===== src/rtl/mem_port_pkg.sv =====
// Shared defaults, index-width helper and FSM state encoding for the
// memory-port streamer.
package mem_port_pkg;

    localparam int DEF_NUM_WORDS = 10;
    localparam int DEF_WORD_W    = 32;

    // An index needs at least one bit even for a degenerate word count.
    function automatic int idx_width(input int num_words);
        return (num_words > 1) ? $clog2(num_words) : 1;
    endfunction

    typedef enum logic [1:0] {
        IDLE   = 2'd0,
        STREAM = 2'd1,
        FINISH = 2'd2
    } state_t;

endpackage


===== src/rtl/mem_port_storage.sv =====
// Word register array: all words are loaded in parallel on wr_en, and one
// word is read combinationally by index.
module mem_port_storage #(
    parameter int NUM_WORDS = 10,
    parameter int WORD_W    = 32,
    parameter int IDX_W     = 4
) (
    input  logic                        clk,
    input  logic                        wr_en,
    input  logic [NUM_WORDS*WORD_W-1:0] wr_data,
    input  logic [IDX_W-1:0]            rd_idx,
    output logic [WORD_W-1:0]           rd_data
);

    logic [WORD_W-1:0] word_arr [NUM_WORDS];

    // Contents carry no reset; they are only meaningful after a capture.
    for (genvar gi = 0; gi < NUM_WORDS; gi++) begin : g_word
        logic [WORD_W-1:0] word_reg;

        always_ff @(posedge clk) begin
            if (wr_en) begin
                word_reg <= wr_data[gi*WORD_W +: WORD_W];
            end
        end

        assign word_arr[gi] = word_reg;
    end

    // Indices beyond the array (non power-of-two sizes) read as zero.
    assign rd_data = (int'(rd_idx) < NUM_WORDS) ? word_arr[rd_idx] : '0;

endmodule


===== src/rtl/mem_port_streamer.sv =====
// Captures a packed word array on start and streams it out one word per
// accepted handshake, keeping a wrapping running sum of the burst.
module mem_port_streamer
    import mem_port_pkg::*;
#(
    parameter  int NUM_WORDS = DEF_NUM_WORDS,
    parameter  int WORD_W    = DEF_WORD_W,
    localparam int IDX_W     = idx_width(NUM_WORDS)
) (
    input  logic                        clk,
    input  logic                        rst,
    input  logic [NUM_WORDS*WORD_W-1:0] arr_in,
    input  logic                        start,
    output logic                        busy,
    output logic                        out_valid,
    input  logic                        out_ready,
    output logic [WORD_W-1:0]           out_data,
    output logic [IDX_W-1:0]            out_idx,
    output logic                        out_last,
    output logic [WORD_W-1:0]           sum,
    output logic                        done
);

    state_t            state_reg, state_next;
    logic [IDX_W-1:0]  idx_reg, idx_next;
    logic [WORD_W-1:0] sum_reg, sum_next;
    logic [WORD_W-1:0] rd_data;
    logic              capture;
    logic              is_last;
    logic              xfer;

    mem_port_storage #(
        .NUM_WORDS (NUM_WORDS),
        .WORD_W    (WORD_W),
        .IDX_W     (IDX_W)
    ) u_storage (
        .clk     (clk),
        .wr_en   (capture),
        .wr_data (arr_in),
        .rd_idx  (idx_reg),
        .rd_data (rd_data)
    );

    assign is_last = (idx_reg == IDX_W'(NUM_WORDS - 1));
    assign xfer    = (state_reg == STREAM) && out_ready;

    always_comb begin
        state_next = state_reg;
        idx_next   = idx_reg;
        sum_next   = sum_reg;
        capture    = 1'b0;
        case (state_reg)
            IDLE: begin
                if (start) begin
                    capture    = 1'b1;
                    idx_next   = '0;
                    sum_next   = '0;
                    state_next = STREAM;
                end
            end
            STREAM: begin
                if (xfer) begin
                    sum_next = sum_reg + rd_data;
                    // The index parks on the last word rather than wrapping.
                    if (is_last) begin
                        state_next = FINISH;
                    end else begin
                        idx_next = idx_reg + IDX_W'(1);
                    end
                end
            end
            FINISH: begin
                state_next = IDLE;
            end
            default: begin
                state_next = IDLE;
            end
        endcase
    end

    always_ff @(posedge clk) begin
        if (rst) begin
            state_reg <= IDLE;
            idx_reg   <= '0;
            sum_reg   <= '0;
        end else begin
            state_reg <= state_next;
            idx_reg   <= idx_next;
            sum_reg   <= sum_next;
        end
    end

    assign out_valid = (state_reg == STREAM);
    assign busy      = out_valid;
    assign out_last  = out_valid && is_last;
    assign out_data  = out_valid ? rd_data : '0;
    assign out_idx   = idx_reg;
    assign sum       = sum_reg;
    assign done      = (state_reg == FINISH);

endmodule


===== config.mk =====
export PLATFORM = asap7
export DESIGN_NAME = mem_port_streamer
export DESIGN_NICKNAME = d
export VERILOG_FILES = /design/src/rtl/mem_port_pkg.sv /design/src/rtl/mem_port_storage.sv /design/src/rtl/mem_port_streamer.sv
export SDC_FILE = /design/constraint.sdc
export NUM_CORES = 1
export LEC_CHECK = 0
export BUFFER_PORTS_ARGS = -buffer_cell BUFx2_ASAP7_75t_R
export CAP_MARGIN = 20
export CELL_PAD_IN_SITES_DETAIL_PLACEMENT = 1
export CELL_PAD_IN_SITES_GLOBAL_PLACEMENT = 1
export CORE_MARGIN = 2
export CORE_UTILIZATION = 40
export CORNER = TC
export DETAILED_ROUTE_END_ITERATION = 7
export PLACE_DENSITY_LB_ADDON = 0.1
export RECOVER_POWER = 50
export SLEW_MARGIN = 20
export SYNTH_ARGS = -nofsm -noshare
export SYNTH_HDL_FRONTEND = slang
export SYNTH_SLANG_ARGS = --single-unit

===== constraint.sdc =====
# times in ps, capacitances in fF
create_clock -name clk -period 515 [get_ports clk]
set_clock_uncertainty 20 [all_clocks]
set_input_delay 51.5 -clock clk [delete_from_list [all_inputs] [get_ports clk]]
set_output_delay 51.5 -clock clk [all_outputs]
set_load 1 [all_outputs]

==> metrics.txt, run 1 <==
# TYPE chip_impl_metric gauge
chip_impl_metric{name="placementRows",unit=""} 96
chip_impl_info{name="cts_root_buffer",value="BUFx8_ASAP7_75t_R"} 1
chip_impl_metric{name="critical_path.max_fanout",unit=""} 15
chip_impl_metric{name="netlist-cell-type-count",unit=""} 45
chip_impl_info{name="hp-class",value="in -> reg"} 1
chip_impl_metric{name="synth.cell_area",unit="sq um"} 275
chip_impl_metric{name="grt_pass1_vias",unit=""} 23900
chip_impl_metric{name="die-height",unit="um"} 30.2
chip_impl_info{name="violated_checks",value="capacitance limit, slew limit, setup timing"} 1
chip_impl_metric{name="globalRoute.totalOverflow",unit=""} 0
chip_impl_metric{name="flow.area_growth_from_synthesis",unit="%"} 45.4
chip_impl_metric{name="die_w",unit="um"} 30.2
chip_impl_metric{name="clock_sinks",unit=""} 358
chip_impl_metric{name="routedWlPerCell",unit="um"} 2.97
chip_impl_metric{name="cts-htree-levels",unit=""} 1
chip_impl_metric{name="port_buf_inserts",unit=""} 395
chip_impl_metric{name="synth_xor_xnor_area_share",unit=""} 0.0363
chip_impl_metric{name="synth_fa_ha_area_frac",unit=""} 0.0112
chip_impl_metric{name="vias_per_cell",unit=""} 7.00
chip_impl_info{name="synth_comb_area_leader",value="compound AO/OA/AOI/OAI gates"} 1
chip_impl_metric{name="vias",unit=""} 27100
chip_impl_metric{name="synth_cells",unit=""} 2188
chip_impl_metric{name="yosys_warnings",unit=""} 1
chip_impl_metric{name="total_switching_power",unit="uW"} 868
chip_impl_metric{name="pre_cts_ws",unit="ps"} -45.3
chip_impl_metric{name="floorplan.die_area",unit="sq um"} 914
chip_impl_metric{name="hold_violation_count_in_the_final_report",unit=""} 0
chip_impl_metric{name="slew_headroom",unit=""} -0.468
chip_impl_metric{name="drt_pass1_iterations",unit=""} 4
chip_impl_metric{name="detail_route.drc_violations",unit=""} 0
chip_impl_metric{name="diodes",unit=""} 0
chip_impl_metric{name="cts_buffer_depth",unit=""} 3
chip_impl_info{name="tritoncts_clock_tree",value="built"} 1
chip_impl_metric{name="worstMarginPinSlew",unit="ps"} 470
chip_impl_metric{name="yosys_register_bits",unit=""} 358
chip_impl_metric{name="ir_worst_vdd",unit="uV"} 3910
chip_impl_metric{name="power_density",unit="nW/um^2"} 6980
chip_impl_info{name="status",value="finished with violations"} 1
chip_impl_metric{name="post_route_cells_drive_above_1_share",unit=""} 0.575
chip_impl_metric{name="io_pins",unit=""} 396
chip_impl_metric{name="fmax",unit="GHz"} 1.74
chip_impl_metric{name="clkPwrFrac",unit=""} 0.250
chip_impl_metric{name="cts-buffers-inserted",unit=""} 22
chip_impl_metric{name="worst_skew_pair.late_latency",unit="ps"} 101
chip_impl_metric{name="crit_required",unit="ps"} 580
chip_impl_metric{name="dpl.hpwl",unit="um"} 7240
chip_impl_metric{name="synth-compound-area-share",unit=""} 0.273
chip_impl_metric{name="timing.final.setup_violations",unit=""} 37
chip_impl_info{name="synth_top_flop_cell",value="DFFHQNx1_ASAP7_75t_R"} 1
chip_impl_info{name="yosys.area.top_type",value="DFFHQNx1_ASAP7_75t_R"} 1
chip_impl_metric{name="layout_setup_ws",unit="ps"} -58.3
chip_impl_metric{name="m3_length",unit="um"} 5870
chip_impl_metric{name="ys_seq_area_frac",unit=""} 0.379
chip_impl_metric{name="start_util",unit=""} 0.406
chip_impl_metric{name="ant_nets",unit=""} 0
chip_impl_metric{name="yosys.area_share.simple",unit=""} 0.233
chip_impl_metric{name="cellInternalPower",unit="mW"} 1.93
chip_impl_metric{name="nNetsFinal",unit=""} 3946
chip_impl_metric{name="postSynthAreaPerCell",unit="sq um"} 0.126
chip_impl_metric{name="seq_power_share",unit=""} 0.387
chip_impl_metric{name="stdcell_area",unit="sq um"} 400
chip_impl_info{name="crit_type",value="reg -> reg"} 1
chip_impl_metric{name="swShare",unit=""} 0.311
chip_impl_metric{name="initialDrtViolationCount",unit=""} 662
chip_impl_info{name="unrepaired_setup_endpoints_after_global_routing",value="yes"} 1
chip_impl_info{name="synth.cells.most_frequent",value="AO21x1_ASAP7_75t_R (447), DFFHQNx1_ASAP7_75t_R (358), NOR2x1_ASAP7_75t_R (291)"} 1
chip_impl_metric{name="largest_reg_flops",unit=""} 320
chip_impl_metric{name="n_fill_cell",unit=""} 5424
chip_impl_metric{name="gp_congestion",unit=""} 0.607
chip_impl_info{name="critPathCaptureType",value="register"} 1
chip_impl_metric{name="wirelength_m2",unit="um"} 3980
chip_impl_metric{name="global_route.usage.total",unit=""} 0.126
chip_impl_metric{name="first_pass_grt_wire_length",unit="um"} 14500
chip_impl_metric{name="post-synth-top-area-fraction",unit=""} 0.379
chip_impl_metric{name="fin_crit_sh",unit=""} 1.11
chip_impl_info{name="yosysMostFrequentCell",value="AO21x1_ASAP7_75t_R"} 1
chip_impl_metric{name="largest_net_degree_at_the_start_of_global_routing",unit=""} 119
chip_impl_metric{name="timing.final.crit_period",unit="ps"} 573
chip_impl_metric{name="combinationalPowerShare",unit=""} 0.363
chip_impl_metric{name="static-leakage-power",unit="nW"} 365
chip_impl_metric{name="synth_nets",unit=""} 2513
chip_impl_metric{name="max-cap-violations",unit=""} 1
chip_impl_metric{name="finalWirelength",unit="um"} 11500
chip_impl_info{name="ys_top_cells_by_area",value="DFFHQNx1_ASAP7_75t_R (38%), AO21x1_ASAP7_75t_R (14%), NOR2x1_ASAP7_75t_R (9.2%)"} 1
chip_impl_metric{name="share_of_async_settable_or_async_resettable_flops_after_synthesis",unit=""} 0
chip_impl_metric{name="dp_area",unit="sq um"} 317
chip_impl_metric{name="slew_viol_final",unit=""} 353
chip_impl_metric{name="core-area",unit="sq um"} 677
chip_impl_metric{name="clk_pin_slew",unit="ps"} 20
chip_impl_info{name="timing.critical_path.from_type",value="register"} 1
chip_impl_metric{name="arrival",unit="ps"} 639
chip_impl_metric{name="detailroute.wirelength.m4",unit="um"} 1050
[per-layer routing]
layer  global-route usage  vias to the layer above  share of wire
M6                      0                        0              0
M4                 0.0416                      341          0.091
M7                      0                        -              0
M2                  0.271                    14900           0.35
M1                      -                    10300              -
M3                  0.257                     1676           0.51
M5                 0.0439                        0          0.051
[path summary, 6_finish.rpt]
| kind | endpoint | depth (start not counted) | slack, ps | startpoint |
|---|---|---|---|---|
| max | sum[27] | 14 | -58 | out_idx[0] |
| min | u_storage.g_word[8].word_reg[28] | 5 | 1 | arr_in[284] |
| max reg2reg | sum[27] | 14 | -58 | out_idx[0] |
| min reg2reg | sum[26] | 1 | 34 | sum[26] |
[through the flow]
stage | hold WS [ps] | setup TNS [ps] | utilization | total power, mW | std cells
after global placement | 33.0 | -556 | 0.468 | 1.88 | 2853
after floorplan | 31.4 | -270 | - | 1.68 | 2188
after CTS | -48.9 | -907 | 0.547 | 2.68 | 3472
final | 1.15 | -1050 | 0.591 | 2.79 | 3876
after detailed placement | 33.8 | -672 | 0.468 | 1.89 | 2853
after global routing | -2.65 | -1491 | 0.591 | 2.85 | 3876
[cells by family after synthesis]
kind of cell,count (synthesis)
adder cells (fa/ha/maj),23
buffers and inverters,290
XOR/XNOR,62
flip-flops,358
AND/OR/NAND/NOR,726
AO/OA/AOI/OAI,729
[power groups by stage]
stage,Sequential [mW],Combinational [mW],Clock (mW)
3_5_place_dp,1.10,0.792,0
2_1_floorplan,1.08,0.599,0
4_1_cts,1.07,0.912,0.694
6_report,1.08,1.02,0.698
3_3_place_gp,1.10,0.784,0
5_1_grt,1.08,1.05,0.719
[repair_timing]
action / 4_1_cts / 5_1_grt
hold buffers: 579 / 397
setup buffers: 1 / 7
setup endpoints to repair: 38 / 42
cloned: 1 / 0
resized for setup: 17 / 20
endpoints found under the hold margin: 334 / 190
pin swaps: 3 / 13
[critical path, cell delays in order (launching register included)]
cell and delay, ps:
DFFHQNx3_ASAP7_75t_R 85, BUFx12f_ASAP7_75t_R 30, BUFx6f_ASAP7_75t_R 24, AND2x2_ASAP7_75t_R 26, AO21x1_ASAP7_75t_R 24, AO221x2_ASAP7_75t_R 45, OA21x2_ASAP7_75t_R 32, XNOR2x1_ASAP7_75t_R 24
OR4x1_ASAP7_75t_R 40, OR3x1_ASAP7_75t_R 30, OA211x2_ASAP7_75t_R 42, OR3x1_ASAP7_75t_R 31, OA211x2_ASAP7_75t_R 41, OA21x2_ASAP7_75t_R 21, OR3x1_ASAP7_75t_R 29
[cell usage in the layout, fill, tap and decap left out, types with 6 or more instances in the layout]
master / instances
BUFx6f_ASAP7_75t_R: 19
XNOR2x2_ASAP7_75t_R: 52
OR2x2_ASAP7_75t_R: 31
AOI21x1_ASAP7_75t_R: 20
BUFx12f_ASAP7_75t_R: 7
AO221x2_ASAP7_75t_R: 6
OA22x2_ASAP7_75t_R: 14
BUFx2_ASAP7_75t_R: 1382
AO32x1_ASAP7_75t_R: 16
NAND2x1_ASAP7_75t_R: 105
OAI22x1_ASAP7_75t_R: 8
BUFx16f_ASAP7_75t_R: 19
NOR2x1_ASAP7_75t_R: 289
BUFx3_ASAP7_75t_R: 161
AOI211x1_ASAP7_75t_R: 7
OR4x1_ASAP7_75t_R: 20
OR3x1_ASAP7_75t_R: 49
OAI21x1_ASAP7_75t_R: 22
AND3x1_ASAP7_75t_R: 20
AO22x1_ASAP7_75t_R: 21
DFFHQNx1_ASAP7_75t_R: 356
AO221x1_ASAP7_75t_R: 24
BUFx10_ASAP7_75t_R: 7
OA211x2_ASAP7_75t_R: 66
AO32x2_ASAP7_75t_R: 6
MAJx2_ASAP7_75t_R: 22
AND2x2_ASAP7_75t_R: 197
AO21x1_ASAP7_75t_R: 447
OA21x2_ASAP7_75t_R: 52
INVx1_ASAP7_75t_R: 125
XOR2x2_ASAP7_75t_R: 6
[area by class of cell]
class | count | area [sq um] | share of cell area
multi-input combinational | 1540 | 153 | 0.382
timing repair buffer | 1571 | 120 | 0.300
sequential | 358 | 104 | 0.261
clock buffer | 31 | 8.57 | 0.0214
tap | 241 | 7.03 | 0.0176
inverter | 128 | 5.66 | 0.0141
clock inverter | 7 | 1.65 | 0.00412
Note: power is estimated with default switching activity, not from simulation.
==> inputs of run 2 (changes only) <==
--- a/config.mk
+++ b/config.mk
@@ -10,7 +10,7 @@
 export CELL_PAD_IN_SITES_DETAIL_PLACEMENT = 1
 export CELL_PAD_IN_SITES_GLOBAL_PLACEMENT = 1
 export CORE_MARGIN = 2
-export CORE_UTILIZATION = 40
+export CORE_UTILIZATION = 44
 export CORNER = TC
 export DETAILED_ROUTE_END_ITERATION = 7
 export PLACE_DENSITY_LB_ADDON = 0.1
==> constraint.sdc (replaced) <==
# times in ps, capacitances in fF
create_clock -name clk -period 595 [get_ports clk]
set_clock_uncertainty 20 [all_clocks]
set_input_delay 59.5 -clock clk [delete_from_list [all_inputs] [get_ports clk]]
set_output_delay 59.5 -clock clk [all_outputs]
set_load 1 [all_outputs]
==> run 2 against run 1 <==
Compared with the run above: the run still ends with capacitance limit, slew limit, setup timing unresolved; first-iteration DRC count rose by 1.4%; maximum frequency decreased by 4.6%; via count decreased by 3.8%; routed wire length down 6.9%; critical endpoint unchanged; largest cell class unchanged.
==> metrics.txt, run 2 (synthesized netlist as in run 1, its figures left out) <==
# TYPE chip_impl_metric gauge
chip_impl_info{name="status",value="finished with violations"} 1
chip_impl_info{name="violated_checks",value="capacitance limit, slew limit, setup timing"} 1
chip_impl_info{name="timing.critical_path.from_type",value="register"} 1
chip_impl_metric{name="clk_pin_slew",unit="ps"} 22
chip_impl_info{name="mostFrequentLayoutCell",value="BUFx2_ASAP7_75t_R"} 1
chip_impl_info{name="worst_hold_startpoint",value="arr_in[269]"} 1
chip_impl_metric{name="ant_nets",unit=""} 0
chip_impl_metric{name="hold_violation_count_in_the_final_report",unit=""} 0
chip_impl_metric{name="detail_route.drc_violations",unit=""} 0
chip_impl_info{name="crit_type",value="reg -> reg"} 1
chip_impl_info{name="rr_startpoint",value="out_idx[0]"} 1
chip_impl_metric{name="drt_pass1_iterations",unit=""} 4
chip_impl_metric{name="vias_per_cell",unit=""} 7.36
chip_impl_metric{name="worstMarginPinSlew",unit="ps"} 565
chip_impl_metric{name="diodes",unit=""} 0
chip_impl_metric{name="layout_setup_ws",unit="ps"} -5.77
chip_impl_metric{name="largest_reg_flops",unit=""} 320
chip_impl_metric{name="core-area",unit="sq um"} 620
chip_impl_info{name="crit_path_top_delay_cell",value="DFFHQNx3_ASAP7_75t_R"} 1
chip_impl_metric{name="ff2ff_setup_slack",unit="ps"} -6
chip_impl_metric{name="crit_required",unit="ps"} 660
chip_impl_info{name="final_cell_mix",value="BUFx2_ASAP7_75t_R (1,247), AO21x1_ASAP7_75t_R (447), DFFHQNx1_ASAP7_75t_R (357)"} 1
chip_impl_info{name="unrepaired_setup_endpoints_after_global_routing",value="yes"} 1
chip_impl_metric{name="timing.final.setup_violations",unit=""} 2
chip_impl_metric{name="placed_cells_incl_taps",unit=""} 2646
chip_impl_metric{name="critical_path.max_fanout",unit=""} 55
chip_impl_info{name="cts_root_buffer",value="BUFx8_ASAP7_75t_R"} 1
chip_impl_metric{name="m3_length",unit="um"} 5380
chip_impl_info{name="timing.critical_path.cells",value="BUFx24 > AND2x2 > AO21x1 > AO22x1 > OA22x2 > XNOR2x2 > OR4x1 > OA211x2 > OA211x2 > OR3x1 > OA211x2 > OA21x2 > OR3x1"} 1
chip_impl_metric{name="finalWirelength",unit="um"} 10700
chip_impl_metric{name="initialDrtViolationCount",unit=""} 671
chip_impl_info{name="r2r_end",value="sum[27]"} 1
chip_impl_metric{name="cts-buffers-inserted",unit=""} 22
chip_impl_metric{name="postLayoutCoreUtil",unit=""} 0.606
chip_impl_metric{name="globalRoute.totalOverflow",unit=""} 0
chip_impl_metric{name="max-cap-violations",unit=""} 1
chip_impl_metric{name="arrival",unit="ps"} 665
chip_impl_metric{name="routedWlPerCell",unit="um"} 3.02
chip_impl_metric{name="worst_r2r_path_depth",unit=""} 13
chip_impl_metric{name="flow.area_growth_from_synthesis",unit="%"} 36.5
chip_impl_metric{name="global_route.usage.total",unit=""} 0.129
chip_impl_metric{name="power_density",unit="nW/um^2"} 6080
chip_impl_metric{name="cts-htree-levels",unit=""} 1
chip_impl_info{name="cpLargestDelayFamily",value="compound AO/OA/AOI/OAI gates"} 1
chip_impl_metric{name="dp_area",unit="sq um"} 302
chip_impl_info{name="critPathCaptureType",value="register"} 1
chip_impl_metric{name="die_w",unit="um"} 29.0
chip_impl_metric{name="floorplan.die_area",unit="sq um"} 842
chip_impl_metric{name="grt_pass1_vias",unit=""} 22800
chip_impl_metric{name="largest_net_degree_at_the_start_of_global_routing",unit=""} 147
chip_impl_metric{name="static-leakage-power",unit="nW"} 332
chip_impl_metric{name="clock_sinks",unit=""} 358
chip_impl_metric{name="worst_skew_pair.late_latency",unit="ps"} 98
chip_impl_info{name="hp-class",value="in -> reg"} 1
chip_impl_metric{name="instances_no_fill",unit=""} 3546
chip_impl_metric{name="worstPathBufferInverterCount",unit=""} 1
chip_impl_metric{name="io_pins",unit=""} 396
chip_impl_metric{name="wirelength_m2",unit="um"} 3580
chip_impl_metric{name="slew_headroom",unit=""} -0.767
chip_impl_metric{name="port_buf_inserts",unit=""} 395
chip_impl_metric{name="slew_viol_final",unit=""} 127
chip_impl_metric{name="post_route_cells_drive_above_1_share",unit=""} 0.535
chip_impl_info{name="cp_launch_point",value="out_idx[0]"} 1
chip_impl_metric{name="placementRows",unit=""} 92
chip_impl_info{name="tritoncts_clock_tree",value="built"} 1
chip_impl_metric{name="cts_buffer_depth",unit=""} 3
chip_impl_info{name="critical_path.most_common_cell",value="OA211x2_ASAP7_75t_R"} 1
chip_impl_metric{name="stdcell_area",unit="sq um"} 376
chip_impl_metric{name="critical_path_s_largest_stage_delay",unit="ps"} 82
chip_impl_metric{name="nNetsFinal",unit=""} 3673
chip_impl_metric{name="ir_worst_vdd",unit="uV"} 2380
chip_impl_metric{name="die-height",unit="um"} 29.0
chip_impl_metric{name="dpl.hpwl",unit="um"} 6590
chip_impl_metric{name="crit_cells",unit=""} 13
chip_impl_metric{name="vias",unit=""} 26100
chip_impl_metric{name="fmax",unit="GHz"} 1.66
chip_impl_metric{name="first_pass_grt_wire_length",unit="um"} 13500
chip_impl_metric{name="start_util",unit=""} 0.444
chip_impl_metric{name="detailroute.wirelength.m4",unit="um"} 1160
chip_impl_metric{name="timing.final.crit_period",unit="ps"} 601
chip_impl_metric{name="gp_congestion",unit=""} 0.580
chip_impl_metric{name="fin_crit_sh",unit=""} 1.01
chip_impl_info{name="worstSetupEndpoint",value="sum[27]"} 1
[run 2: layout make-up]
type                            count  area (sq um)
Fill cell                        4928           244
Multi-Input combinational cell   1540           153
Sequential cell                   358           104
Timing Repair Buffer             1298          98.4
Clock buffer                       31          8.02
Inverter                          128          5.64
Tap cell                          184          5.37
Clock inverter                      7          1.01
[run 2: worst min path at each step]
stage / end / slack, ps / cells past startpoint
6_report: u_storage.g_word[8].word_reg[13] / 2 / 4
3_3_place_gp: sum[26] / 33 / 1
3_5_place_dp: sum[26] / 33 / 1
4_1_cts: u_storage.g_word[2].word_reg[14] / -36 / 2
5_1_grt: u_storage.g_word[1].word_reg[0] / -1 / 4
2_1_floorplan: sum[26] / 31 / 1
[run 2: worst min-delay path, delay by kind of cell]
kind                   cells  cell delay [ps]
AOI/OAI and AO/OA          1               23
buffers and inverters      3               50
[run 2: per-stage QoR]
step           setup slack (ps)  power [mW]  hold WS (ps)  setup TNS [ps]
6_report                  -5.77        2.29          1.52           -10.2
5_1_grt                   -17.9        2.33         -1.08            -145
4_1_cts                    9.91        2.20         -35.8               0
3_5_place_dp               11.3        1.57          33.4               0
3_3_place_gp               15.3        1.56          33.0               0
2_1_floorplan              17.5        1.45          31.4               0
[run 2: what timing repair did]
item                       4_1_cts  5_1_grt
hold endpoints to repair       329      148
setup endpoints to repair        0        7
hold buffers                   538      301
gates resized for setup          0       12
setup buffers                    0       18
[run 2: routing by layer]
layer  global-route usage  vias to the layer above
M7                      0                        -
M3                  0.267                     1830
M5                 0.0393                        4
M6                      0                        0
M2                  0.279                    14200
M1                      -                     9722
M4                 0.0418                      395
[run 2: power breakdown]
group          internal (mW)  leakage [nW]  switching [mW]  total, mW
logic                  0.440           237           0.357      0.797
registers              0.853          82.0          0.0809      0.934
clock network          0.285          13.0           0.270      0.556
==> inputs of run 3 (changes only) <==
--- a/config.mk
+++ b/config.mk
@@ -5,12 +5,13 @@
 export SDC_FILE = /design/constraint.sdc
 export NUM_CORES = 1
 export LEC_CHECK = 0
+export ABC_AREA = 1
 export BUFFER_PORTS_ARGS = -buffer_cell BUFx2_ASAP7_75t_R
 export CAP_MARGIN = 20
 export CELL_PAD_IN_SITES_DETAIL_PLACEMENT = 1
 export CELL_PAD_IN_SITES_GLOBAL_PLACEMENT = 1
 export CORE_MARGIN = 2
-export CORE_UTILIZATION = 44
+export CORE_UTILIZATION = 45
 export CORNER = TC
 export DETAILED_ROUTE_END_ITERATION = 7
 export PLACE_DENSITY_LB_ADDON = 0.1
==> run 3 against run 2 <==
Compared with the run above: the run ends with hold timing, capacitance limit, slew limit unresolved; register-to-register slack better by 17 ps; global-route usage grew 0.90 points; area after synthesis increased by 10%; combinational power down 5.4%; critical path type unchanged; core utilization grew 0.72 points; clock power increased by 7.9%; sequential share of layout area is 2.1 points lower; cell area up 8.3%; clock-buffer cell count is 2 higher.
==> metrics.txt, run 3 <==
# TYPE chip_impl_metric gauge
chip_impl_metric{name="nNetsFinal",unit=""} 4026
chip_impl_metric{name="pre_cts_ws",unit="ps"} 49.4
chip_impl_metric{name="post_route_cells_drive_above_1_share",unit=""} 0.425
chip_impl_metric{name="arrival",unit="ps"} 651
chip_impl_info{name="critPathCaptureType",value="register"} 1
chip_impl_metric{name="synth.cell_area",unit="sq um"} 303
chip_impl_metric{name="synth_nets",unit=""} 2797
chip_impl_metric{name="grt_pass1_vias",unit=""} 25000
chip_impl_info{name="yosysMostFrequentCell",value="NOR2x1_ASAP7_75t_R"} 1
chip_impl_info{name="ys_top_cells_by_area",value="DFFHQNx1_ASAP7_75t_R (34%), NOR2x1_ASAP7_75t_R (16%), AO21x1_ASAP7_75t_R (10%)"} 1
chip_impl_metric{name="finalWirelength",unit="um"} 12000
chip_impl_info{name="cts_root_buffer",value="BUFx8_ASAP7_75t_R"} 1
chip_impl_metric{name="worst_hold_slack",unit="ps"} -1.81
chip_impl_metric{name="critical_path.max_fanout",unit=""} 98
chip_impl_info{name="timing.critical_path.cells",value="AND3x1 > BUFx3 > NOR2x1 > AO21x1 > BUFx2"} 1
chip_impl_metric{name="cts-buffers-inserted",unit=""} 22
chip_impl_metric{name="yosys_register_bits",unit=""} 358
chip_impl_metric{name="share_of_async_settable_or_async_resettable_flops_after_synthesis",unit=""} 0
chip_impl_metric{name="post-cts-setup-buffers",unit=""} 0
chip_impl_info{name="crit_path_top_delay_cell",value="AND3x1_ASAP7_75t_R"} 1
chip_impl_metric{name="crit_required",unit="ps"} 663
chip_impl_metric{name="initialDrtViolationCount",unit=""} 544
chip_impl_metric{name="postSynthAreaPerCell",unit="sq um"} 0.123
chip_impl_metric{name="detail_route.drc_violations",unit=""} 0
chip_impl_metric{name="static-leakage-power",unit="nW"} 350
chip_impl_metric{name="largest_reg_flops",unit=""} 320
chip_impl_metric{name="ant_nets",unit=""} 0
chip_impl_metric{name="ir_worst_vdd",unit="uV"} 2510
chip_impl_metric{name="dpl.hpwl",unit="um"} 7470
chip_impl_metric{name="flow.area_growth_from_synthesis",unit="%"} 34.2
chip_impl_metric{name="worstMarginPinSlew",unit="ps"} 426
chip_impl_info{name="final_cell_mix",value="BUFx2_ASAP7_75t_R (1,323), NOR2x1_ASAP7_75t_R (568), AO21x1_ASAP7_75t_R (361)"} 1
chip_impl_metric{name="globalRoute.totalOverflow",unit=""} 0
chip_impl_info{name="yosys.area.top_type",value="DFFHQNx1_ASAP7_75t_R"} 1
chip_impl_info{name="synth_top_flop_cell",value="DFFHQNx1_ASAP7_75t_R"} 1
chip_impl_metric{name="critical_path_s_largest_stage_delay",unit="ps"} 142
chip_impl_metric{name="cts-htree-levels",unit=""} 1
chip_impl_metric{name="synth_cells",unit=""} 2472
chip_impl_metric{name="clock_sinks",unit=""} 358
chip_impl_info{name="crit_type",value="reg -> reg"} 1
chip_impl_metric{name="hold_violation_count_in_the_final_report",unit=""} 4
chip_impl_metric{name="die_w",unit="um"} 30.0
chip_impl_metric{name="slew_viol_final",unit=""} 324
chip_impl_metric{name="start_util",unit=""} 0.457
chip_impl_metric{name="worst_skew_pair.late_latency",unit="ps"} 98
chip_impl_metric{name="gp_congestion",unit=""} 0.609
chip_impl_metric{name="slew_headroom",unit=""} -0.331
chip_impl_metric{name="power_density",unit="nW/um^2"} 5630
chip_impl_metric{name="diodes",unit=""} 0
chip_impl_metric{name="largest_net_degree_at_the_start_of_global_routing",unit=""} 148
chip_impl_info{name="tritoncts_clock_tree",value="built"} 1
chip_impl_info{name="unrepaired_setup_endpoints_after_global_routing",value="no"} 1
chip_impl_metric{name="netlist-cell-type-count",unit=""} 35
chip_impl_info{name="mostFrequentLayoutCell",value="BUFx2_ASAP7_75t_R"} 1
chip_impl_metric{name="ys_seq_area_frac",unit=""} 0.344
chip_impl_info{name="synth.cells.most_frequent",value="NOR2x1_ASAP7_75t_R (568), AO21x1_ASAP7_75t_R (361), DFFHQNx1_ASAP7_75t_R (358)"} 1
chip_impl_metric{name="vias",unit=""} 28200
chip_impl_metric{name="drt_pass1_iterations",unit=""} 4
chip_impl_metric{name="routedWlPerCell",unit="um"} 3.02
chip_impl_metric{name="placementRows",unit=""} 95
chip_impl_metric{name="layout_setup_ws",unit="ps"} 11.5
chip_impl_metric{name="timing.final.crit_period",unit="ps"} 584
chip_impl_metric{name="core-area",unit="sq um"} 663
chip_impl_metric{name="first_pass_grt_wire_length",unit="um"} 15400
chip_impl_info{name="violated_checks",value="hold timing, capacitance limit, slew limit"} 1
chip_impl_metric{name="yosys_warnings",unit=""} 1
chip_impl_metric{name="clk_pin_slew",unit="ps"} 23
chip_impl_info{name="status",value="finished with violations"} 1
chip_impl_metric{name="floorplan.die_area",unit="sq um"} 898
chip_impl_metric{name="global_route.usage.total",unit=""} 0.138
chip_impl_metric{name="port_buf_inserts",unit=""} 395
chip_impl_metric{name="die-height",unit="um"} 30.0
chip_impl_metric{name="vias_per_cell",unit=""} 7.14
chip_impl_metric{name="post-synth-top-area-fraction",unit=""} 0.344
chip_impl_metric{name="io_pins",unit=""} 396
chip_impl_metric{name="worstPathBufferInverterCount",unit=""} 2
chip_impl_metric{name="fin_crit_sh",unit=""} 0.981
chip_impl_metric{name="setup-tns-final",unit="ps"} 0
chip_impl_info{name="cpLargestDelayFamily",value="simple AND/OR/NAND/NOR gates"} 1
chip_impl_metric{name="max-cap-violations",unit=""} 1
chip_impl_metric{name="fmax",unit="GHz"} 1.71
chip_impl_info{name="timing.critical_path.from_type",value="register"} 1
chip_impl_metric{name="timing.final.setup_violations",unit=""} 0
chip_impl_metric{name="n_fill_cell",unit=""} 5447
chip_impl_metric{name="cts_buffer_depth",unit=""} 3
chip_impl_info{name="hp-class",value="in -> reg"} 1
## run 3: cell types whose count changed after synthesis, sizes merged, moves of 29 or more
cell | previous run | this run
AO221 | 30 | 0
OAI21 | 22 | 227
INV | 128 | 198
OA211 | 66 | 4
OA21 | 52 | 23
XOR2 | 6 | 56
AND2 | 201 | 58
NAND2 | 106 | 171
XNOR2 | 56 | 0
NOR2 | 291 | 581
AOI21 | 20 | 205
AO21 | 447 | 361
OR3 | 49 | 12
## run 3: repair_timing
item                       in CTS  in global routing
hold endpoints to repair      322                119
hold buffers                  609                307
setup endpoints to repair       0                  0
gates resized for setup         0                  0
## run 3: logic make-up after synthesis
| group | Yosys count | share of synthesized area |
|---|---|---|
| compound gates | 839 | 0.290 |
| xor+xnor | 56 | 0.0297 |
| fa+ha+maj | 1 | 0.000673 |
| buf+inv | 345 | 0.0724 |
| flops | 358 | 0.344 |
| simple gates | 873 | 0.263 |
## run 3: final timing paths
path	startpoint	end	slack [ps]	cells after the start
setup reg to reg	state_reg[0]	u_storage.g_word[2].word_reg[11]	11	5
hold / removal	arr_in[129]	u_storage.g_word[4].word_reg[1]	-2	4
hold reg to reg	sum[0]	sum[0]	46	2
setup / recovery	state_reg[0]	u_storage.g_word[2].word_reg[11]	11	5
## run 3: worst register-to-register path: stages, from the launching register on
cell and delay, ps:
DFFHQNx1_ASAP7_75t_R 68, AND3x1_ASAP7_75t_R 143, BUFx3_ASAP7_75t_R 136, NOR2x1_ASAP7_75t_R 156
AO21x1_ASAP7_75t_R 34, BUFx2_ASAP7_75t_R 21
## run 3: where the power goes
part	leakage (nW)	internal (mW)	switching, mW
clock network	14.5	0.320	0.281
logic	253	0.366	0.388
registers	82.2	0.844	0.0921
total	350	1.53	0.760
## run 3: cell type report
class	count	area (sq um)	share of cell area
clock inverters	6	0.758	0.00186
clock buffers	33	8.92	0.0219
inverters	198	8.82	0.0217
flip-flops and latches	358	104	0.257
well taps	238	6.94	0.0170
repair buffers	1352	100	0.246
multi-input cells	1769	177	0.435
## run 3: metal layers
metal	wire, um	track usage	vias to the layer above
M4	1230	0.0440	427
M1	-	-	10400
M5	628	0.0420	0
M7	0	0	-
M2	3970	0.293	15500
M3	6130	0.290	1886
M6	0	0	0
## run 3: metrics by stage
step / cells / hold WS (ps) / utilization / cell area [sq um] / power [mW]
after floorplan: 2472 / 44.3 / - / 303 / 1.41
after global placement: 2998 / 45.8 / 0.498 / 331 / 1.51
after detailed placement: 2998 / 46.6 / 0.498 / 331 / 1.52
after CTS: 3646 / -37.1 / 0.580 / 385 / 2.20
after global routing: 3954 / -1.21 / 0.614 / 407 / 2.33
final: 3954 / -1.81 / 0.614 / 407 / 2.29
